$ cat src/rtl/ssb_pkg.sv
// Shared types and constants for the SS-block symbol scheduler.
// State encoding, symbol index names and the 256-point grid defaults.
package ssb_pkg;

    typedef enum logic [1:0] {
        IDLE     = 2'd0,
        PRE_WIN  = 2'd1,
        WIN      = 2'd2,
        POST_WIN = 2'd3
    } ssb_state_e;

    localparam logic [1:0] SYM_PBCH1 = 2'd1;
    localparam logic [1:0] SYM_SSS   = 2'd2;
    localparam logic [1:0] SYM_PBCH2 = 2'd3;

    localparam int DEF_FFT_LEN = 256;
    localparam int DEF_CP_LEN  = 18;

endpackage

$ cat src/rtl/ssb_sym_counter.sv
// Valid-gated sample/symbol position counter with wrap and terminal flags.
// Latency: counts update on the clock after an advancing sample; start has priority.
// Backpressure: none; stalls simply by holding adv_i low.
module ssb_sym_counter #(
    parameter int SYM_LEN  = 274,
    parameter int NUM_SYMS = 3,
    parameter int SCW      = $clog2(SYM_LEN),
    parameter int SYW      = 2
) (
    input  logic           clk_i,
    input  logic           reset_ni,
    input  logic           start_i,
    input  logic           adv_i,
    output logic [SCW-1:0] sample_cnt_o,
    output logic [SYW-1:0] sym_cnt_o,
    output logic           last_sample_o,
    output logic           last_sym_o
);

    localparam logic [SCW-1:0] SAMPLE_LAST = SCW'(SYM_LEN - 1);

    assign last_sample_o = (sample_cnt_o == SAMPLE_LAST);
    assign last_sym_o    = (sym_cnt_o == SYW'(NUM_SYMS));

    // Wrapping out of the final symbol returns the symbol index to 0 so idle reads 0.
    always_ff @(posedge clk_i or negedge reset_ni) begin
        if (!reset_ni) begin
            sample_cnt_o <= '0;
            sym_cnt_o    <= '0;
        end else if (start_i) begin
            sample_cnt_o <= '0;
            sym_cnt_o    <= SYW'(1);
        end else if (adv_i) begin
            if (last_sample_o) begin
                sample_cnt_o <= '0;
                sym_cnt_o    <= last_sym_o ? '0 : sym_cnt_o + 1'b1;
            end else begin
                sample_cnt_o <= sample_cnt_o + 1'b1;
            end
        end
    end

endmodule

$ cat src/rtl/ssb_symbol_scheduler.sv
// Gates FFT windows for the SS-block symbols after a PSS peak; SSB_SCHED_RETRIGGER_EN allows busy restarts.
// Latency: 1 cycle input sample to m_axis_out; strobes and tlast aligned with tvalid.
// Backpressure: none; input tvalid gaps stall all counting, the FFT side is always ready.
module ssb_symbol_scheduler import ssb_pkg::*; #(
    parameter int IN_DW      = 32,
    parameter int FFT_LEN    = DEF_FFT_LEN,
    parameter int CP_LEN     = DEF_CP_LEN,
    parameter int CP_ADVANCE = 9,
    parameter int NUM_SYMS   = 3
) (
    input  logic             clk_i,
    input  logic             reset_ni,
    input  logic             peak_detected_i,
    input  logic [IN_DW-1:0] s_axis_in_tdata,
    input  logic             s_axis_in_tvalid,
    output logic [IN_DW-1:0] m_axis_out_tdata,
    output logic             m_axis_out_tvalid,
    output logic             m_axis_out_tlast,
    output logic [1:0]       sym_idx_o,
    output logic             PBCH_start_o,
    output logic             SSS_start_o,
    output logic             busy_o
`ifdef SSB_SCHED_RETRIGGER_EN
    ,
    output logic [15:0]      retrigger_cnt_o
`endif
);

    localparam int SYM_LEN = CP_LEN + FFT_LEN;
    localparam int SCW     = $clog2(SYM_LEN);
    localparam int PRE_END = CP_LEN - CP_ADVANCE;

    localparam logic [SCW-1:0] PRE_LAST  = SCW'((PRE_END > 0) ? PRE_END - 1 : 0);
    localparam logic [SCW-1:0] WIN_FIRST = SCW'(PRE_END);
    localparam logic [SCW-1:0] WIN_LAST  = SCW'(PRE_END + FFT_LEN - 1);
    // With the window pushed fully into the CP there is no discard phase at symbol start.
    localparam ssb_state_e SYM_ENTRY = (PRE_END == 0) ? WIN : PRE_WIN;

    ssb_state_e     state_q, state_d;
    logic [SCW-1:0] sample_cnt;
    logic [1:0]     sym_cnt;
    logic           last_sample, last_sym;
    logic           busy, fwd, final_smp, accept_peak, retrig, cnt_start;
    logic           win_first, win_end;

    assign final_smp   = busy && s_axis_in_tvalid && last_sample && last_sym;
    assign accept_peak = (state_q == IDLE) && peak_detected_i;
`ifdef SSB_SCHED_RETRIGGER_EN
    assign retrig      = busy && peak_detected_i && !final_smp;
`else
    assign retrig      = 1'b0;
`endif
    assign cnt_start   = accept_peak || retrig;

    ssb_sym_counter #(
        .SYM_LEN  (SYM_LEN),
        .NUM_SYMS (NUM_SYMS),
        .SCW      (SCW),
        .SYW      (2)
    ) u_cnt (
        .clk_i         (clk_i),
        .reset_ni      (reset_ni),
        .start_i       (cnt_start),
        .adv_i         (busy && s_axis_in_tvalid),
        .sample_cnt_o  (sample_cnt),
        .sym_cnt_o     (sym_cnt),
        .last_sample_o (last_sample),
        .last_sym_o    (last_sym)
    );

    always_ff @(posedge clk_i or negedge reset_ni) begin
        if (!reset_ni) state_q <= IDLE;
        else           state_q <= state_d;
    end

    always_comb begin
        state_d = state_q;
        unique case (state_q)
            IDLE:     if (peak_detected_i) state_d = SYM_ENTRY;
            PRE_WIN:  if (s_axis_in_tvalid && sample_cnt == PRE_LAST) state_d = WIN;
            WIN: begin
                if (s_axis_in_tvalid && sample_cnt == WIN_LAST) begin
                    if (CP_ADVANCE > 0) state_d = POST_WIN;
                    else                state_d = last_sym ? IDLE : SYM_ENTRY;
                end
            end
            POST_WIN: if (s_axis_in_tvalid && last_sample) state_d = last_sym ? IDLE : SYM_ENTRY;
            default:  state_d = IDLE;
        endcase
        if (retrig) state_d = SYM_ENTRY;
    end

    always_comb begin
        busy      = (state_q != IDLE);
        fwd       = (state_q == WIN) && s_axis_in_tvalid;
        win_first = (sample_cnt == WIN_FIRST);
        win_end   = (sample_cnt == WIN_LAST);
    end

    always_ff @(posedge clk_i or negedge reset_ni) begin
        if (!reset_ni) begin
            m_axis_out_tdata  <= '0;
            m_axis_out_tvalid <= 1'b0;
            m_axis_out_tlast  <= 1'b0;
            PBCH_start_o      <= 1'b0;
            SSS_start_o       <= 1'b0;
        end else begin
            m_axis_out_tvalid <= fwd;
            if (fwd) m_axis_out_tdata <= s_axis_in_tdata;
            // A restart inside a window closes the current FFT frame on this sample.
            m_axis_out_tlast  <= fwd && (win_end || retrig);
            PBCH_start_o      <= fwd && win_first && (sym_cnt == SYM_PBCH1 || sym_cnt == SYM_PBCH2);
            SSS_start_o       <= fwd && win_first && (sym_cnt == SYM_SSS);
        end
    end

`ifdef SSB_SCHED_RETRIGGER_EN
    always_ff @(posedge clk_i or negedge reset_ni) begin
        if (!reset_ni)                             retrigger_cnt_o <= '0;
        else if (retrig && retrigger_cnt_o != '1)  retrigger_cnt_o <= retrigger_cnt_o + 1'b1;
    end
`endif

    assign sym_idx_o = sym_cnt;
    assign busy_o    = busy;

endmodule
$ cat config.mk
export PLATFORM = asap7
export DESIGN_NAME = ssb_symbol_scheduler
export DESIGN_NICKNAME = d
export VERILOG_FILES = /design/src/rtl/ssb_pkg.sv /design/src/rtl/ssb_sym_counter.sv /design/src/rtl/ssb_symbol_scheduler.sv
export SDC_FILE = /design/constraint.sdc
export NUM_CORES = 1
export LEC_CHECK = 0
export ABC_AREA = 1
export ABC_CLOCK_PERIOD_IN_PS = 260
export BUFFER_PORTS_ARGS = -buffer_cell BUFx2_ASAP7_75t_R
export CORE_MARGIN = 0.5
export CORE_UTILIZATION = 54
export CORNER = BC
export CTS_BUF_LIST = BUFx16f_ASAP7_75t_R
export CTS_CLUSTER_SIZE = 20
export DETAILED_ROUTE_END_ITERATION = 8
export HOLD_SLACK_MARGIN = 2.0
export MAX_ROUTING_LAYER = M5
export PLACE_DENSITY = 0.92
export SYNTH_ARGS = -nofsm -noshare
export SYNTH_HDL_FRONTEND = slang
export SYNTH_SLANG_ARGS = --single-unit
$ cat constraint.sdc
# times in ps, capacitances in fF
create_clock -name clk_i -period 260 [get_ports clk_i]
set_clock_uncertainty 20 [all_clocks]
set_input_delay 13 -clock clk_i [delete_from_list [all_inputs] [get_ports clk_i]]
set_output_delay 13 -clock clk_i [all_outputs]
set_load 0.5 [all_outputs]
### Yosys cells after proc, flatten, opt, wreduce, memory -nomap -nowiden

Index checks and enable logic that the tools add are counted.

* register bits after elaboration: 49
* input bits: 36
* output and inout bits: 39
* word-level logic and storage cells: 54

* $add $sub $neg: 2
* equality and inequality tests: 14
* mux-type cells: 13
* reduce and logical (&&, ||, !) cells: 17

Operators with widths (number)
* $mux W9: 3
* $eq A9 B4 Y1 const B: 2
* $eq A9 B9 Y1 const B: 2
* $mux W2: 8
* $logic_and A1 B1 Y1: 10
* $add A9 B1 Y9 const B: 1
* $eq A2 B2 Y1 const B: 4
* $ne A2 B2 Y1 const B: 4
* $pmux W2 S4: 1
* $reduce_bool A2 Y1: 3
* $eq A2 B1 Y1 const B: 2
* $reduce_and A4 Y1: 1
* $add A2 B1 Y2 const B: 1
* $logic_not A2 Y1: 1
* $reduce_and A2 Y1: 1
* $logic_or A1 B1 Y1: 1
* $mux W1: 1

### Depth between registers and ports, before layout

Gate-level depths: netlist of run 1.

* depth after elaboration: 5
* mapped depth: 8
* gate-level depth less buffers: 8

### Cells and area by module

From an unflattened synthesis of run 1, not the netlist that was laid out.

* cell total of the unflattened synthesis: 297
* area, all modules: 39.964 um^2

Modules (own cells, without submodules)
* ssb_symbol_scheduler: times used 1, cells each 205, area an instance 28.344 um^2, sequential area each 14.405 um^2
* ssb_sym_counter: times used 1, cells each 92, area an instance 11.620 um^2, sequential area each 4.170 um^2

### Worst setup path after synthesis of run 1

Ideal clock, no wire load.

* path type: reg2reg
* start: register state_q[1]
* end: register u_cnt.sample_cnt_o[6]
* setup time: 14.8 ps
* data arrival time: 163.5 ps
* required time: 225.2 ps
* setup slack: 61.7 ps
* stages on the path, launching flop included: 7
* path buffers: 0
* period minus slack after synthesis: 198.3 ps
* path through: DFFASRHQNx1 -> INVx4 -> OA21x2 -> NOR2x2 -> NOR3x1 -> INVx2 -> AND3x2

* word-level cells in the longest chain between the ends: 3
* elaborated cells on any way between the ends: 6
* classes of those cells: mux: 1; reduce/logical: 5

Ends and longest elaborated chain
* from (decl): line ssb_symbol_scheduler.sv:39 `ssb_state_e state_q, state_d;`
* from (signal assigned): line ssb_symbol_scheduler.sv:73 `else state_q <= state_d;`
* $logic_not A2 Y1 / $reduce_bool A2 Y1 (equally long branches): line ssb_symbol_scheduler.sv:47, ssb_symbol_scheduler.sv:94
* $logic_and A1 B1 Y1 (on tied branches): line ssb_symbol_scheduler.sv:47, ssb_symbol_scheduler.sv:64
* $mux W9 / $reduce_bool A2 Y1 (equally long branches)
* to (signal assigned): line ssb_sym_counter.sv:38 `sample_cnt_o <= sample_cnt_o + 1'b1;`
* to (decl): line ssb_sym_counter.sv:14 `output logic [SCW-1:0] sample_cnt_o,`

Several ways; a longest one is shown, not always the timed one.
A chain may end at the register's enable or synchronous reset.

### Worst setup path in the final report of run 1

* start: register state_q[0]
* end: register u_cnt.sym_cnt_o[1]

* word-level cells in the longest chain between the ends: 4
* elaborated cells on any way between the ends: 8
* classes of those cells: mux: 1; reduce/logical: 7

Ends and longest elaborated chain
* $logic_not A2 Y1 / $reduce_bool A2 Y1 (equally long branches): line ssb_symbol_scheduler.sv:47, ssb_symbol_scheduler.sv:94
* $logic_and A1 B1 Y1 (on tied branches): line ssb_symbol_scheduler.sv:47, ssb_symbol_scheduler.sv:64
* $reduce_bool A2 Y1 (no line)
* $reduce_and A2 Y1 (no line)
* to (signal assigned): line ssb_sym_counter.sv:36 `sym_cnt_o <= last_sym_o ? '0 : sym_cnt_o + 1'b1;`
* to (decl): line ssb_sym_counter.sv:15 `output logic [SYW-1:0] sym_cnt_o,`

Several ways; a longest one is shown, not always the timed one.

==> metrics, run 1 <==
clock tree from TritonCTS=done; TritonCTS Sinks=49; number of synthesized register bits=49; worst-margin pin slew=157 ps; I/O pins=75; Sum Neg Setup Slack=0 ps; die height=9.20 um; worst-path fanout max=7; buffers added on ports=74; gate count after technology mapping=260; clk slew on worst S/H paths=9 ps; overall track demand over capacity in global routing=15.7%; WL per Instance=1.62 um; vias in the first global route=2940; top cell type's share of synthesized area=51.2%; leakage=24.1 nW; Die Footprint=~85 um^2; share of synthesized area occupied by flip-flops and latches=between 50% and 60%; Critical path origin=state_q[0]$_DFFE_PN0P_; count of H-tree levels built during CTS=2; First-pass DRT Iterations=4; Layout Utilization=77.7%; relative slew slack=~51%; main flop type after synthesis=DFFASRHQNx1_ASAP7_75t_R; number of pins with negative max-slew slack in the final report=0; ratio of cells with drive above 1 in the final layout=37.8%; total DRC errors in the routed layout=0; Synth Area per Inst=0.140 um^2; worst r2r dst=u_cnt.sym_cnt_o[1]$_DFFE_PN0P_; total count of hold-check failures in the final report=0; worst-skew pair later-pin latency=around 33 ps; startpoint types=register; Routed WL=821 um; Hold Path Class=input port to async pin; post-detailed-route via-to-cell ratio=6.13; placeable core region=66.0 um^2; path depth of the worst reg2reg path=7; top area cells in the synthesized netlist=DFFASRHQNx1_ASAP7_75t_R (51%), AND3x1_ASAP7_75t_R (9.2%), AO21x1_ASAP7_75t_R (8.4%), INVx1_ASAP7_75t_R (6.0%), NOR2x1_ASAP7_75t_R (4.1%); number of DRC violations after detailed-routing iteration 0=38; worst setup slack for register-to-register paths=50 ps; post_cts resized=0; biggest area consumer among synthesized cells=DFFASRHQNx1_ASAP7_75t_R; Area Overhead vs Synth=41.6%; Yosys Warn Count=1; critical path capture point type=register; area of the mapped netlist=around 36 um^2; max_cap viols=0; top post-synthesis cells by count=INVx1_ASAP7_75t_R (50), DFFASRHQNx1_ASAP7_75t_R (49), AND3x1_ASAP7_75t_R (38); fraction of registers with async set/reset=100%; total setup buffers inserted after CTS=0; Worst EP required=about 260 ps; CTS Root Cell=BUFx16f_ASAP7_75t_R; RSZ-0062 raised after global routing=false; number of unique standard cell types used by synthesis=27; Ant. Diodes=0; die extent in x=9.20 um; number of buffers created by CTS=5; maximum number of pins on one net before global-route repair=50; Cell Area, Placed=44.7 um^2; Total Nets Final=between 400 and 500; clock buffer depth=2; wire length of the first global-routing pass=between 1 and 1.5 mm; Detail Placement HPWL=497 um; FF+latch area=18.6 um^2; area of combinational cells with multiple inputs=around 14 um^2; fmax=4770 MHz; area of all placed cells without fillers=51.4 um^2; minimum period implied by the final worst setup slack=roughly 210 ps; effective utilization at floorplan=54.9%; Row Count=30; most instantiated library cell after synthesis=INVx1_ASAP7_75t_R; total via count in the routed design=3108; Final ANT Viol Nets=0; routability congestion estimate=~0.56; final global-route overflow total=0; Data arrival, critical path=about 210 ps; number of filler instances in the final layout=around 230; part of the cycle the worst path needs=roughly 81%; Max VDD drop=6.72 mV; R2R Path Start=state_q[0]$_DFFE_PN0P_; result of the run=finished clean; Setup Viol. Count Final=0; critical path class=register to register; cell area power density=27100 mW/mm^2
[worst max-delay path by stage]
stage	endpoint	cells past startpoint
floorplan	u_cnt.sample_cnt_o[6]$_DFFE_PN0P_	6
global placement	u_cnt.sample_cnt_o[6]$_DFFE_PN0P_	6
detailed placement	u_cnt.sample_cnt_o[6]$_DFFE_PN0P_	6
CTS	u_cnt.sample_cnt_o[8]$_DFFE_PN0P_	7
global route	u_cnt.sample_cnt_o[8]$_DFFE_PN0P_	6
finish	u_cnt.sym_cnt_o[1]$_DFFE_PN0P_	7
[power breakdown]
part / switching [mW] / internal, mW
combinational: 0.320 / 0.279
sequential: 0.0797 / 0.428
clock: 0.106 / 0.179
total: 0.505 / 0.886
[metal layers]
metal	GRT usage, %	vias to the layer above	routed length, um
M5	4.22	0	38
M3	26.8	282	440
M6	-	0	0
M4	3.48	59	92
M7	-	-	0
M1	-	1144	-
M2	24.2	1623	249
[cell type report]
class	count	share of cell area [%]
sequential	49	36.2
multi-input combinational	143	27.4
timing repair buffer	143	20.4
inverter	55	5.00
tie	49	4.17
tap	60	3.41
clock buffer	5	3.12
clock inverter	3	0.341
[metrics by stage]
| step | cells | power (mW) | hold WS (ps) | worst slack, ps |
|---|---|---|---|---|
| 6_report | 507 | 1.39 | 1.42 | 50.2 |
| 5_1_grt | 507 | 1.43 | 2.45 | 45.9 |
| 4_1_cts | 507 | 1.38 | 2.20 | 52.9 |
| 3_5_place_dp | 432 | 1.07 | 17.2 | 54.3 |
| 3_3_place_gp | 432 | 1.06 | 16.9 | 56.9 |
| 2_1_floorplan | 308 | 0.923 | -23.9 | 61.7 |
[placed cells by master (no fill, tap or decap), types with 2 or more instances in the layout]
master	instances
BUFx2_ASAP7_75t_R	141
INVx1_ASAP7_75t_R	51
DFFASRHQNx1_ASAP7_75t_R	49
TIEHIx1_ASAP7_75t_R	49
AND3x1_ASAP7_75t_R	38
AO21x1_ASAP7_75t_R	35
NOR2x1_ASAP7_75t_R	17
NAND2x1_ASAP7_75t_R	12
AOI21x1_ASAP7_75t_R	9
OAI21x1_ASAP7_75t_R	8
BUFx16f_ASAP7_75t_R	5
AND2x2_ASAP7_75t_R	4
NAND3x1_ASAP7_75t_R	4
OA21x2_ASAP7_75t_R	4
INVx4_ASAP7_75t_R	3
NOR3x1_ASAP7_75t_R	3
INVx2_ASAP7_75t_R	3
NOR2x2_ASAP7_75t_R	2
BUFx3_ASAP7_75t_R	2
[state kept, by name, summed over array words and instances (netlist names)]
signal and count:
SSS_start_o 1, m_axis_out_tdata 32, u_cnt.sym_cnt_o 2, m_axis_out_tlast 1, PBCH_start_o 1, u_cnt.sample_cnt_o 9, state_q 2, m_axis_out_tvalid 1
[cell families (layout without fill, tap and decap cells)]
logic type / count (synthesis) / count (layout) / share of synthesized area (%)
and+or+nand+nor: 85 / 85 / 22.9
buffers and inverters: 67 / 206 / 9.85
DFF: 49 / 49 / 51.2
AOI/OAI and AO/OA: 57 / 57 / 15.5
xor gates and xnor gates: 1 / 1 / 0.442
other: 1 / 49 / 0.121
[critical path, cell delays in order (launching register included)]
cell and delay, ps:
DFFASRHQNx1_ASAP7_75t_R 59, INVx4_ASAP7_75t_R 15, OA21x2_ASAP7_75t_R 28, NOR2x2_ASAP7_75t_R 17, INVx4_ASAP7_75t_R 12, AND2x4_ASAP7_75t_R 21, AOI21x1_ASAP7_75t_R 12, NOR2x2_ASAP7_75t_R 8
[what timing repair did]
| item | in CTS | in global routing |
|---|---|---|
| setup endpoints to repair | 0 | 0 |
| hold buffers | 67 | 0 |
| endpoints found under the hold margin | 85 | 0 |
No activity file was read; power rests on OpenSTA's default activity.
==> run 2: changes to the inputs <==
--- a/config.mk
+++ b/config.mk
@@ -6,7 +6,7 @@
 export NUM_CORES = 1
 export LEC_CHECK = 0
 export ABC_AREA = 1
-export ABC_CLOCK_PERIOD_IN_PS = 260
+export ABC_CLOCK_PERIOD_IN_PS = 210
 export BUFFER_PORTS_ARGS = -buffer_cell BUFx2_ASAP7_75t_R
 export CORE_MARGIN = 0.5
 export CORE_UTILIZATION = 54
==> constraint.sdc (replaced) <==
# times in ps, capacitances in fF
create_clock -name clk_i -period 210 [get_ports clk_i]
set_clock_uncertainty 20 [all_clocks]
set_input_delay 10.5 -clock clk_i [delete_from_list [all_inputs] [get_ports clk_i]]
set_output_delay 10.5 -clock clk_i [all_outputs]
set_load 0.5 [all_outputs]
==> run 2 against run 1 <==
Final cell count increased by 1.6%. Die area unchanged. Critical path type unchanged. Global-route usage increased by 1.2 points. Via count increased by 0.39%. Non-clock buffer count increased by 8. Flip-flop and latch count unchanged.
==> metrics, run 2 (synthesis gave the netlist of run 1 again) <==
result of the run=finished clean; critical path capture point type=register; relative slew slack=52.7% (+1.7 points); cell with the largest stage delay on the worst path=DFFASRHQNx1_ASAP7_75t_R; registers with the most flip-flops=m_axis_out_tdata (32), u_cnt.sample_cnt_o (9); clock buffer depth=2 (unchanged); M3 WL=469 um (+6.6%); Final ANT Viol Nets=0 (unchanged); buffers added on ports=74 (unchanged); Area Overhead vs Synth=43.9%; part of the cycle the worst path needs=97.4% (+17 points); number of buffers created by CTS=5 (unchanged); startpoint types=register; TritonCTS Sinks=49 (unchanged); clk slew on worst S/H paths=9 ps (about the same); overall track demand over capacity in global routing=16.9% (+1.2 points); minimum period implied by the final worst setup slack=204 ps (-5.33 ps); ratio of cells with drive above 1 in the final layout=38.9% (+1.1 points); Max stage delay on crit path=59 ps (about the same); Data arrival, critical path=202 ps (-6 ps); Total Nets Final=490 (+1.7%); routed length on M4=103 um (+12%); total DRC errors in the routed layout=0 (unchanged); Row Count=30 (unchanged); M2 layer wirelength in the final routing=255 um (+2.4%); number of DRC violations after detailed-routing iteration 0=31 (-18%); Sum Neg Setup Slack=0 ps (unchanged); Die Footprint=84.6 um^2 (unchanged); wire length of the first global-routing pass=1.41 mm (+5.9%); maximum number of pins on one net before global-route repair=50 (unchanged); die extent in x=9.20 um (unchanged); cell area power density=33700 mW/mm^2 (+24%); leakage=25.2 nW (+4.6%); routability congestion estimate=0.555 (-0.22%); worst-path fanout max=28 (+21); I/O pins=75 (unchanged); Setup Viol. Count Final=0 (unchanged); die height=9.20 um (unchanged); RSZ-0062 raised after global routing=false; final global-route overflow total=0 (unchanged); count of H-tree levels built during CTS=2 (unchanged); total via count in the routed design=3120 (+0.39%); total setup buffers inserted after CTS=0 (unchanged); worst-skew pair later-pin latency=33 ps (about the same); post-detailed-route via-to-cell ratio=6.06 (-1.2%); Ant. Diodes=0 (unchanged); vias in the first global route=2992 (+1.8%); crit path cell chain=INVx4 -> NOR2x1 -> BUFx6f -> AND3x1 -> AO21x1; number of pins with negative max-slew slack in the final report=0 (unchanged); number of instances in the placed design=439 (+1.6%); Hold Path Class=input port to async pin; total count of hold-check failures in the final report=0 (unchanged); effective utilization at floorplan=54.9% (unchanged); CTS Root Cell=BUFx16f_ASAP7_75t_R; critical path class=register to register; leading cell types in the layout, fill and taps excluded=BUFx2_ASAP7_75t_R (142), INVx1_ASAP7_75t_R (51), DFFASRHQNx1_ASAP7_75t_R (49), TIEHIx1_ASAP7_75t_R (49), AND3x1_ASAP7_75t_R (38); number of standard cells in the final layout excluding fillers=515 (+1.6%); flip-flop count of the largest register, all copies and words added=32 (unchanged); commonest non-fill, non-tap cell in the layout=BUFx2_ASAP7_75t_R; clock tree from TritonCTS=done; max_cap viols=0 (unchanged); First-pass DRT Iterations=4 (unchanged); worst-margin pin slew=151 ps (-5.60 ps); WL per Instance=1.69 um (+4.1%); cell family with most CP delay=flip-flops; placeable core region=66.0 um^2 (unchanged); Max VDD drop=11.5 mV (+70%); count of buffering cells on the critical path with inverters included=2 (unchanged); Detail Placement HPWL=504 um (+1.5%); PnR Total Power=1.76 mW (+27%); Routed WL=868 um (+5.7%); register with the most flip-flops=m_axis_out_tdata; Worst EP required=208 ps (-51 ps); fmax=4890 MHz (+2.6%)
run 2: cell count changes in the layout (fill, tap and decap cells not counted):
cell                change
BUFx6f_ASAP7_75t_R      +3
BUFx2_ASAP7_75t_R       +1
BUFx3_ASAP7_75t_R       +4
run 2: final timing paths:
check                      slack, ps  depth (start not counted)                      startpoint                           endpoint
min in group clk_i                 2                          6                 peak_detected_i             state_q[1]$_DFFE_PN0P_
min                              0.4                          2                        reset_ni    m_axis_out_tdata[2]$_DFFE_PN0P_
max reg2reg                        6                          5          state_q[0]$_DFFE_PN0P_   m_axis_out_tdata[22]$_DFFE_PN0P_
max                                6                          5          state_q[0]$_DFFE_PN0P_   m_axis_out_tdata[22]$_DFFE_PN0P_
min reg2reg                       26                          1  u_cnt.sym_cnt_o[0]$_DFFE_PN0P_     u_cnt.sym_cnt_o[0]$_DFFE_PN0P_
max in group asynchronous        141                          2                        reset_ni  u_cnt.sample_cnt_o[6]$_DFFE_PN0P_
run 2: stage by stage:
stage	utilization (%)	area, um^2	setup slack [ps]	hold slack (ps)
CTS	79.1	52.2	9.29	2.21
floorplan	-	38.4	11.7	-26.4
finish	79.1	52.2	5.55	0.448
detailed placement	68.9	45.5	10.3	14.9
global placement	68.9	45.5	14.1	14.5
global route	79.1	52.2	2.38	3.11
run 2: per-layer routing:
layer	global-route usage (%)	vias up	share of wire [%]
M1	-	1160	-
M2	26.5	1614	29
M3	29.3	291	54
M4	3.10	55	12
M5	4.22	0	4.5
M6	-	0	0
M7	-	-	0
run 2: where the power goes:
part	switching [mW]	internal, mW
clock network	0.130	0.222
registers	0.0978	0.529
logic	0.411	0.370
total	0.639	1.12
run 2: repair_timing:
action	4_1_cts	5_1_grt
endpoints found under the hold margin	86	0
setup endpoints to repair	0	0
resized for setup	0	0
hold buffers	68	0
run 2: layout make-up:
type	count	area, um^2
flip-flops and latches	49	18.6
multi-input cells	143	14.1
fillers	220	13.8
repair buffers	151	11.3
inverters	55	2.57
tie cells	49	2.14
well taps	60	1.75
clock buffers	5	1.60
clock inverters	3	0.175
run 2: worst register-to-register path: stages, from the launching register on:
cell and delay (ps):
DFFASRHQNx1_ASAP7_75t_R 59, INVx4_ASAP7_75t_R 13, NOR2x1_ASAP7_75t_R 26, BUFx6f_ASAP7_75t_R 28
AND3x1_ASAP7_75t_R 30, AO21x1_ASAP7_75t_R 13
==> run 3: changes to the inputs <==
==> constraint.sdc (replaced) <==
# times in ps, capacitances in fF
create_clock -name clk_i -period 210 [get_ports clk_i]
set_clock_uncertainty 20 [all_clocks]
set_input_delay 21 -clock clk_i [delete_from_list [all_inputs] [get_ports clk_i]]
set_output_delay 21 -clock clk_i [all_outputs]
set_load 0.5 [all_outputs]
==> run 3 against run 2 <==
Worst setup slack improved by 1.6 ps. Die area unchanged. Flip-flop and latch count unchanged. Clock power rose by 6.2%. Clock-buffer cell count did not move. Hold slack gained 2.4 ps. Register-to-register slack better by 2 ps. Critical path type unchanged.
==> metrics, run 3 (synthesis gave the netlist of run 1 again) <==
registers with the most flip-flops=m_axis_out_tdata (32), u_cnt.sample_cnt_o (9); number of DRC violations after detailed-routing iteration 0=67 (+120%); minimum period implied by the final worst setup slack=203 ps (-1.57 ps); Die Footprint=84.6 um^2 (unchanged); count of H-tree levels built during CTS=2 (unchanged); routability congestion estimate=0.550 (-0.99%); total via count in the routed design=2903 (-7.0%); Final ANT Viol Nets=0 (unchanged); commonest non-fill, non-tap cell in the layout=BUFx2_ASAP7_75t_R; effective utilization at floorplan=54.9% (unchanged); critical path capture point type=register; Data arrival, critical path=202 ps (about the same); cell area power density=34900 mW/mm^2 (+3.6%); WL per Instance=1.48 um (-12%); Area Overhead vs Synth=37.2%; leakage=23.5 nW (-6.9%); Ant. Diodes=0 (unchanged); total setup buffers inserted after CTS=0 (unchanged); die extent in x=9.20 um (unchanged); number of pins with negative max-slew slack in the final report=0 (unchanged); Sum Neg Setup Slack=0 ps (unchanged); flip-flop count of the largest register, all copies and words added=32 (unchanged); CTS Root Cell=BUFx16f_ASAP7_75t_R; maximum number of pins on one net before global-route repair=50 (unchanged); ratio of cells with drive above 1 in the final layout=34.2% (-4.7 points); Max VDD drop=9.92 mV (-13%); Row Count=30 (unchanged); part of the cycle the worst path needs=96.6% (-0.75 points); I/O pins=75 (unchanged); worst-path fanout max=7 (-75%); Final Worst Setup Slack=7.12 ps (+1.57 ps); worst-margin pin slew=85.0 ps (-66.3 ps); clk slew on worst S/H paths=11 ps (about the same); worst setup slack for register-to-register paths=7 ps (+2 ps); RSZ-0062 raised after global routing=false; final global-route overflow total=0 (unchanged); First-pass DRT Iterations=4 (unchanged); total count of hold-check failures in the final report=0 (unchanged); die height=9.20 um (unchanged); clock tree from TritonCTS=done; clock buffer depth=2 (unchanged); post-detailed-route via-to-cell ratio=6.04 (-0.38%); Total Nets Final=456 (-6.9%); Hold Path Class=input port to register; critical path class=register to register; TritonCTS Sinks=49 (unchanged); register with the most flip-flops=m_axis_out_tdata; Setup Viol. Count Final=0 (unchanged); max_cap viols=0 (unchanged); fmax=4930 MHz (+0.77%); buffers added on ports=74 (unchanged); Placement Setup Slack=10.1 ps (-0.121 ps); overall track demand over capacity in global routing=13.9% (-3.0 points); result of the run=finished clean; total DRC errors in the routed layout=0 (unchanged); Detail Placement HPWL=491 um (-2.5%); startpoint types=register; wire length of the first global-routing pass=1.20 mm (-15%); placeable core region=66.0 um^2 (unchanged); Worst EP required=209 ps (about the same); relative slew slack=73.4% (+21 points); number of buffers created by CTS=5 (unchanged); worst-skew pair later-pin latency=32 ps (about the same); leading cell types in the layout, fill and taps excluded=BUFx2_ASAP7_75t_R (110), INVx1_ASAP7_75t_R (50), DFFASRHQNx1_ASAP7_75t_R (49), TIEHIx1_ASAP7_75t_R (49), AND3x1_ASAP7_75t_R (38); vias in the first global route=2674 (-11%); Routed WL=714 um (-18%)
==> run 3: cell count changes in the layout (fill, tap and decap cells not counted) <==
cell | previous run | this run
INVx1_ASAP7_75t_R | 51 | 50
BUFx2_ASAP7_75t_R | 142 | 110
INVx5_ASAP7_75t_R | 0 | 2
BUFx6f_ASAP7_75t_R | 3 | 2
INVx2_ASAP7_75t_R | 3 | 2
BUFx3_ASAP7_75t_R | 6 | 5
INVx3_ASAP7_75t_R | 1 | 0
INVx4_ASAP7_75t_R | 3 | 4
==> run 3: cell type report <==
class	count	area [um^2]
flip-flops and latches	49	18.6
fillers	296	16.3
multi-input cells	143	14.1
repair buffers	117	8.75
inverters	55	2.57
tie cells	49	2.14
well taps	60	1.75
clock buffers	5	1.60
clock inverters	3	0.292
==> run 3: metal layers <==
metal | GRT usage (%) | routed length [um] | up-vias
M5 | 3.38 | 28 | 0
M3 | 22.8 | 369 | 237
M1 | - | - | 1092
M2 | 22.9 | 235 | 1527
M6 | - | 0 | 0
M4 | 3.29 | 80 | 47
M7 | - | 0 | -
==> run 3: power by group <==
group          switching (mW)  leakage (nW)  internal [mW]
logic                   0.388          16.2          0.351
registers              0.0951          5.46          0.528
clock network           0.146          1.86          0.227
==> run 3: critical path, stage by stage, from the launching register on <==
cell and delay [ps]:
DFFASRHQNx1_ASAP7_75t_R 60, AND3x4_ASAP7_75t_R 34, INVx1_ASAP7_75t_R 17, OAI21x1_ASAP7_75t_R 12
AND2x4_ASAP7_75t_R 21, OA21x2_ASAP7_75t_R 17, NOR2x2_ASAP7_75t_R 7
==> run 3: through the flow <==
stage               hold slack, ps  utilization (%)  area (um^2)  std cells  power (mW)
floorplan                    -15.9                -         38.4        308        1.14
global placement              17.4             68.5         45.2        437        1.33
detailed placement            17.4             68.5         45.2        437        1.34
CTS                           3.33             75.3         49.8        481        1.73
global route                  2.20             75.3         49.8        481        1.79
finish                        2.88             75.3         49.8        481        1.74
==> run 3: worst paths after layout <==
path | start | to | cells after the start
max | state_q[1]$_DFFE_PN0P_ | u_cnt.sym_cnt_o[1]$_DFFE_PN0P_ | 6
min | s_axis_in_tdata[2] | m_axis_out_tdata[2]$_DFFE_PN0P_ | 4
max reg2reg | state_q[1]$_DFFE_PN0P_ | u_cnt.sym_cnt_o[1]$_DFFE_PN0P_ | 6
min reg2reg | u_cnt.sym_cnt_o[0]$_DFFE_PN0P_ | u_cnt.sym_cnt_o[0]$_DFFE_PN0P_ | 1
max in group asynchronous | reset_ni | u_cnt.sample_cnt_o[5]$_DFFE_PN0P_ | 4
min in group asynchronous | reset_ni | m_axis_out_tdata[7]$_DFFE_PN0P_ | 4
==> run 3: repair_timing <==
| item | in CTS | in global routing |
|---|---|---|
| endpoints found under the hold margin | 83 | 0 |
| hold buffers | 36 | 0 |
| endpoints found under the setup margin | 0 | 0 |
| resized for setup | 0 | 0 |
